`src/rtl/hz_meter.sv`:
```
// ---- hz_meter : multi-channel gated rising-edge frequency meter ----
// ---- rev 1.0 ----
`default_nettype none
`timescale 1ns/1ps

module hz_meter #(
  parameter int CLK_HZ      = 100000000,
  parameter int GATE_CYCLES = 100000000,
  parameter int CHANNELS    = 1,
  parameter int WIDTH       = 10,
  parameter int SYNC_STAGES = 2
) (
  input  logic                      clk,
  input  logic                      rst_n,
  input  logic                      en,
  input  logic [CHANNELS-1:0]       sig_in,
  input  logic [WIDTH-1:0]          band_lo,
  input  logic [WIDTH-1:0]          band_hi,
  output logic [CHANNELS*WIDTH-1:0] hz,
  output logic                      hz_valid,
  output logic [CHANNELS-1:0]       ovf,
  output logic [CHANNELS-1:0]       in_band,
  output logic                      gate_tick
);

  localparam int              GW        = $clog2(GATE_CYCLES);
  localparam logic [GW-1:0]   GATE_LAST = GW'(GATE_CYCLES - 1);
  localparam logic [WIDTH-1:0] CNT_MAX  = '1;

  if (GATE_CYCLES < 4 || CHANNELS < 1 || CHANNELS > 8 || WIDTH < 1 ||
      SYNC_STAGES < 2 || CLK_HZ < 1) begin : g_param_check
    $error("hz_meter: illegal parameter set");
  end

  logic [GW-1:0] gate_cnt;

  // gate_tick already implies en, so it doubles as the window-close strobe
  assign gate_tick = en && (gate_cnt == GATE_LAST);

  always_ff @(posedge clk or negedge rst_n) begin
    if (!rst_n) begin
      gate_cnt <= '0;
    end else if (!en || gate_tick) begin
      gate_cnt <= '0;
    end else begin
      gate_cnt <= gate_cnt + 1'b1;
    end
  end

  always_ff @(posedge clk or negedge rst_n) begin
    if (!rst_n) begin
      hz_valid <= 1'b0;
    end else begin
      hz_valid <= gate_tick;
    end
  end

  for (genvar i = 0; i < CHANNELS; i++) begin : g_ch
    logic [SYNC_STAGES-1:0] sync_q;
    logic                   prev_q;
    logic [WIDTH-1:0]       cnt_q;
    logic                   sticky_q;
    logic [WIDTH-1:0]       hz_q;
    logic                   ovf_q;
    logic                   in_band_q;
    logic                   rise;
    logic                   at_max;
    logic [WIDTH-1:0]       cnt_next;
    logic                   sticky_next;
    logic                   in_band_next;

    // prev_q resets low, so a line already high after reset counts once
    assign rise         = sync_q[SYNC_STAGES-1] & ~prev_q;
    assign at_max       = (cnt_q == CNT_MAX);
    assign cnt_next     = (rise && !at_max) ? cnt_q + 1'b1 : cnt_q;
    assign sticky_next  = sticky_q | (rise & at_max);
    assign in_band_next = (cnt_next >= band_lo) && (cnt_next <= band_hi);

    always_ff @(posedge clk or negedge rst_n) begin
      if (!rst_n) begin
        sync_q <= '0;
        prev_q <= 1'b0;
      end else begin
        sync_q <= {sync_q[SYNC_STAGES-2:0], sig_in[i]};
        prev_q <= sync_q[SYNC_STAGES-1];
      end
    end

    always_ff @(posedge clk or negedge rst_n) begin
      if (!rst_n) begin
        cnt_q    <= '0;
        sticky_q <= 1'b0;
      end else if (!en || gate_tick) begin
        cnt_q    <= '0;
        sticky_q <= 1'b0;
      end else begin
        cnt_q    <= cnt_next;
        sticky_q <= sticky_next;
      end
    end

    // Capture uses cnt_next so an edge in the closing cycle lands in this window
    always_ff @(posedge clk or negedge rst_n) begin
      if (!rst_n) begin
        hz_q      <= '0;
        ovf_q     <= 1'b0;
        in_band_q <= 1'b0;
      end else if (gate_tick) begin
        hz_q      <= cnt_next;
        ovf_q     <= sticky_next;
        in_band_q <= in_band_next;
      end
    end

    assign hz[i*WIDTH +: WIDTH] = hz_q;
    assign ovf[i]               = ovf_q;
    assign in_band[i]           = in_band_q;
  end

endmodule

`default_nettype wire

```
`config.mk`:
```
export PLATFORM = ihp-sg13g2
export DESIGN_NAME = hz_meter
export DESIGN_NICKNAME = d
export VERILOG_FILES = /design/src/rtl/hz_meter.sv
export SDC_FILE = /design/constraint.sdc
export NUM_CORES = 1
export LEC_CHECK = 0
export BUFFER_PORTS_ARGS = -buffer_cell sg13g2_buf_2
export CAP_MARGIN = 10
export CORE_ASPECT_RATIO = 1.4
export CORE_UTILIZATION = 35
export DETAILED_ROUTE_END_ITERATION = 12
export PLACE_DENSITY = 0.57
export SLEW_MARGIN = 20
export SYNTH_ARGS = -nofsm -noshare
export SYNTH_HDL_FRONTEND = slang
export SYNTH_SLANG_ARGS = --single-unit
```
`constraint.sdc`:
```
create_clock -name clk -period 2 [get_ports clk]
set_input_delay 0.3 -clock clk [delete_from_list [all_inputs] [get_ports clk]]
set_output_delay 0.3 -clock clk [all_outputs]
set_load 0.02 [all_outputs]
```
# Word level (Yosys, flattened, before mapping)
# Cells that the tools add are included.
[totals]
reg_bits = 54
[op_classes]
add_sub_neg = 2
n_lt_le_gt_ge = 2
n_eq_ne = 2
muxes = 4
bitwise_logic = 4
reduce_logical = 6
[ops]
columns = ["cell", "count"]
rows = [
  ["$add A27 B1 Y27 const B", 1],
  ["$eq A27 B27 Y1 const B", 1],
  ["$mux W27", 1],
  ["$mux W10", 2],
  ["$add A10 B1 Y10 const B", 1],
  ["$eq A10 B10 Y1 const B", 1],
  ["$ge A10 B10 Y1", 1],
  ["$le A10 B10 Y1", 1],
  ["$logic_and A1 B1 Y1", 3],
  ["$and A1 B1 Y1", 2],
  ["$logic_not A1 Y1", 2],
  ["$logic_or A1 B1 Y1", 1],
  ["$mux W1", 1],
  ["$not A1 Y1", 1],
  ["$or A1 B1 Y1", 1],
]

# Depth between registers and ports, before layout
[logic_depth]
word_depth = 6
mapped_depth = 10

# Worst setup path before layout
# No wires, ideal clock.
[synth_timing]
path_kind = "register to register"
start = "reg gate_cnt[0]"
end = "reg g_ch[0].in_band_q, in the netlist in_band"
setup_ns = 0.124
arrival_time_ns = 1.503
slack_ns = 0.372
stages_incl_launch_ff = 11
n_path_buf = 2
cell_sequence = "dfrbpq_1 > and4_2 > nand4_1 > or2_1 > buf_4 > or4_1 > buf_4 > or4_1 > nor2_2 > a21o_1 > a21oi_1"
[synth_via]
elab_chain_cells = 2
[synth_lines]
columns = ["item", "line_no", "source"]
rows = [
  ["start, declared", "35", "logic [GW-1:0] gate_cnt;"],
  ["start signal, assigned", "46", "gate_cnt <= gate_cnt + 1'b1;"],
  ["$eq A27 B27 Y1", "38", "assign gate_tick = en && (gate_cnt == GATE_LAST);"],
  ["$logic_and A1 B1 Y1", "38", ""],
  ["end signal, assigned", "111", "in_band_q <= in_band_next;"],
  ["end, declared", "65", "logic in_band_q;"],
]
# Every way passes these cells.
# A chain may end at the register's enable or synchronous reset.

# Worst setup path in the final report
[layout_timing]
start = "reg gate_cnt[0]"
end = "out gate_tick"
[layout_via]
elab_chain_cells = 2
[layout_lines]
columns = ["item", "line_no", "source"]
rows = [
  ["$eq A27 B27 Y1", "38", ""],
  ["$logic_and A1 B1 Y1", "38", ""],
  ["end, declared", "23", "output logic gate_tick"],
]
# Every way passes these cells.

==> results.json <==
{
  "outcome": "completed",
  "grtUsageTotal_pct": 5.69,
  "num-nets-final": 479,
  "die_y_um": 188,
  "drv_fanout": 0,
  "antenna_found_initial": 0,
  "drt_iter0_drc": 180,
  "grt_pass1_vias": 2825,
  "synth.net_count": 411,
  "numPortBuffers": 37,
  "pwr_density_cell_mw_per_mm2": 328,
  "cap_violations": 0,
  "drc_errors": 0,
  "cts_tree": "built",
  "total_leakage_power_nw": 639,
  "rows": 40,
  "coreArea_mm2": 0.0165,
  "ff2ff_setup_slack_ns": 0.20,
  "synthesis.area_mm2": 0.00588,
  "end_kind": "output port",
  "placed_cells": 444,
  "viasPerCell": 6.27,
  "htree_levels": 3,
  "min_period_over_period_pct": 91.2,
  "cts.path.max_buffers": 2,
  "min_period_ns": 1.82,
  "required_ns": 1.70,
  "dieWidth_um": 145,
  "max_freq_mhz": 548,
  "slew_headroom_pct": 87.3,
  "ir_drop_uv": 3140,
  "cts_setup_buffers": 0,
  "cp_cell_sequence": "and4_2 -> nand4_1 -> or2_1 -> or4_1 -> inv_1 -> buf_2",
  "reg2reg_depth": 9,
  "cts_buffers": 9,
  "ys_types": 32,
  "hold_path.class": "reg -> reg",
  "crit_end": "gate_tick",
  "synthToLayoutAreaGrowth_pct": 11.9,
  "clockRootBuffer": "buf_8",
  "taps": 0,
  "slew_violations": 0,
  "die-area_mm2": 0.0272,
  "synth.avg_cell_area_um2": 15.2,
  "finalWeightedCongestion": 0.513,
  "ys_seq_area_share_pct": 45.0,
  "fin_skew_ns": 0.00393,
  "antennaDiodeCount": 0,
  "rsz0062_at_grt": "no",
  "reg2reg_from": "gate_cnt[0]",
  "crit_type": "reg -> out",
  "dr.pass1.iters": 4,
  "path_clk_slew_ns": 0.03,
  "finalSetupTns_ns": 0,
  "cpPeakStageDelay_ns": 0.30,
  "post_cts_hold_buffer_count": 0,
  "tightest_slew_ns": 0.318,
  "numClockSinks": 54,
  "crit_fanout": 6,
  "drive_gt1_share_pct": 12.5,
  "wl_mm": 11.1,
  "instances_no_fill": 455,
  "ys_ff_latch": 54,
  "hold_viol": 0,
  "slowest_stage": "or4_1",
  "post-dp-hpwl_mm": 9.10,
  "yosys-top-cells-area": "dfrbpq_1, nor2_1, o21ai_1",
  "post_cts_resized": 0,
  "clock_latency_ns": 0.17,
  "power.total_mw": 2.16,
  "cp-start-kind": "flip-flop",
  "setup_violations": 0,
  "synth_top_cell_by_area": "dfrbpq_1",
  "r2r_end": "gate_cnt[25]",
  "overflow": 0,
  "syn_inst": 387,
  "crit_arrival_ns": 1.52,
  "grt_pass1_wl_mm": 17.9,
  "crit_start": "gate_cnt[0]",
  "start_util_pct": 35.7,
  "dr_total_vias": 2851,
  "wire_per_inst_um": 24.3,
  "detail-route-antenna-nets": 0,
  "synth.top_cell.area_share_pct": 45.0,
  "ios": 38,
  "grt_max_degree": 9,
  "synth_warnings": 1
}
==> synth_stat cells, drive strengths merged <==
| cell type | n |
|---|---|
| or4 | 6 |
| mux2 | 5 |
| buf | 15 |
| nand3 | 13 |
| or2 | 8 |
| a221oi | 5 |
| nand3b | 5 |
| and2 | 5 |
| a21oi | 14 |
| or3 | 3 |
| dfrbpq | 54 |
| a22oi | 12 |
| and3 | 2 |
| xnor2 | 21 |
| nor2 | 54 |
| nor3 | 12 |
| inv | 26 |
| nand4 | 10 |
| nor2b | 6 |
| and4 | 8 |
| o21ai | 34 |
| xor2 | 8 |
| nor4 | 7 |
| nand2b | 12 |
| nand2 | 34 |
| a21o | 8 |
==> through the flow <==
step / hold WS (ns) / setup WS, ns / utilization (%) / area, um^2
2_1_floorplan: 0.184 / 0.372 / - / 5880
3_3_place_gp: 0.185 / 0.200 / 38.6 / 6350
3_5_place_dp: 0.188 / 0.214 / 38.6 / 6350
4_1_cts: 0.196 / 0.148 / 39.9 / 6580
5_1_grt: 0.196 / 0.0195 / 39.9 / 6580
6_report: 0.194 / 0.177 / 39.9 / 6580
==> flip-flops by register name, indices dropped and copies added (netlist names) <==
register       cells
g_ch.prev_q        1
hz                10
g_ch.sticky_q      1
g_ch.sync_q        2
g_ch.cnt_q        10
hz_valid           1
in_band            1
gate_cnt          27
ovf                1
==> how the worst min path moves through the flow <==
| stage | startpoint | endpoint | slack (ns) | cells past startpoint |
|---|---|---|---|---|
| after CTS | g_ch[0].sync_q[0] | g_ch[0].sync_q[1] | 0.20 | 0 |
| after floorplan | g_ch[0].sync_q[0] | g_ch[0].sync_q[1] | 0.18 | 0 |
| after global placement | g_ch[0].sync_q[0] | g_ch[0].sync_q[1] | 0.18 | 0 |
| final | g_ch[0].sync_q[0] | g_ch[0].sync_q[1] | 0.19 | 0 |
| after global routing | sig_in | g_ch[0].sync_q[0] | 0.20 | 1 |
| after detailed placement | g_ch[0].sync_q[0] | g_ch[0].sync_q[1] | 0.19 | 0 |
==> layout by cell type (no fill, tap or decap), types with 13 or more instances in the layout <==
master,instances
o21ai_1,34
nand3_1,13
nand2_1,34
inv_1,28
nor2_1,53
buf_1,31
a21oi_1,14
xnor2_1,21
dfrbpq_1,54
buf_2,40
==> metal layers <==
metal / track usage, % / vias up / share of wire [%] / routed length, um
Metal2: 16.1 / 1247 / 57 / 6290
Metal5: 0 / - / 0 / 0
Metal4: 0.438 / 0 / 6.1 / 679
Metal3: 7.43 / 81 / 37 / 4100
Metal1: - / 1523 / - / -
==> worst max-delay path, delay by kind of cell, from the launching register on <==
family / cells / cell delay (ns)
buffers and inverters: 2 / 0.17
flip-flops: 1 / 0.22
AND/OR/NAND/NOR: 4 / 0.97
==> layout make-up <==
type | count | area [um^2]
Clock buffer | 9 | 212
Clock inverter | 2 | 10.9
Fill cell | 1058 | 9900
Sequential cell | 54 | 2650
Timing Repair Buffer | 72 | 611
Multi-Input combinational cell | 292 | 2950
Inverter | 26 | 142
==> cells by family after synthesis <==
logic type | count (synthesis) | share of synthesized area (%)
AO/OA/AOI/OAI | 73 | 12.6
XOR/XNOR | 29 | 7.16
buffers and inverters | 41 | 4.72
flip-flops | 54 | 45.0
multiplexers | 5 | 1.54
AND/OR/NAND/NOR | 185 | 29.0
==> power breakdown <==
group / total (mW) / internal (mW) / switching, mW
logic: 0.102 / 0.0441 / 0.0577
registers: 1.48 / 1.47 / 0.00649
clock network: 0.581 / 0.334 / 0.246
total: 2.16 / 1.85 / 0.310
Note: power is estimated with default switching activity, not from simulation.
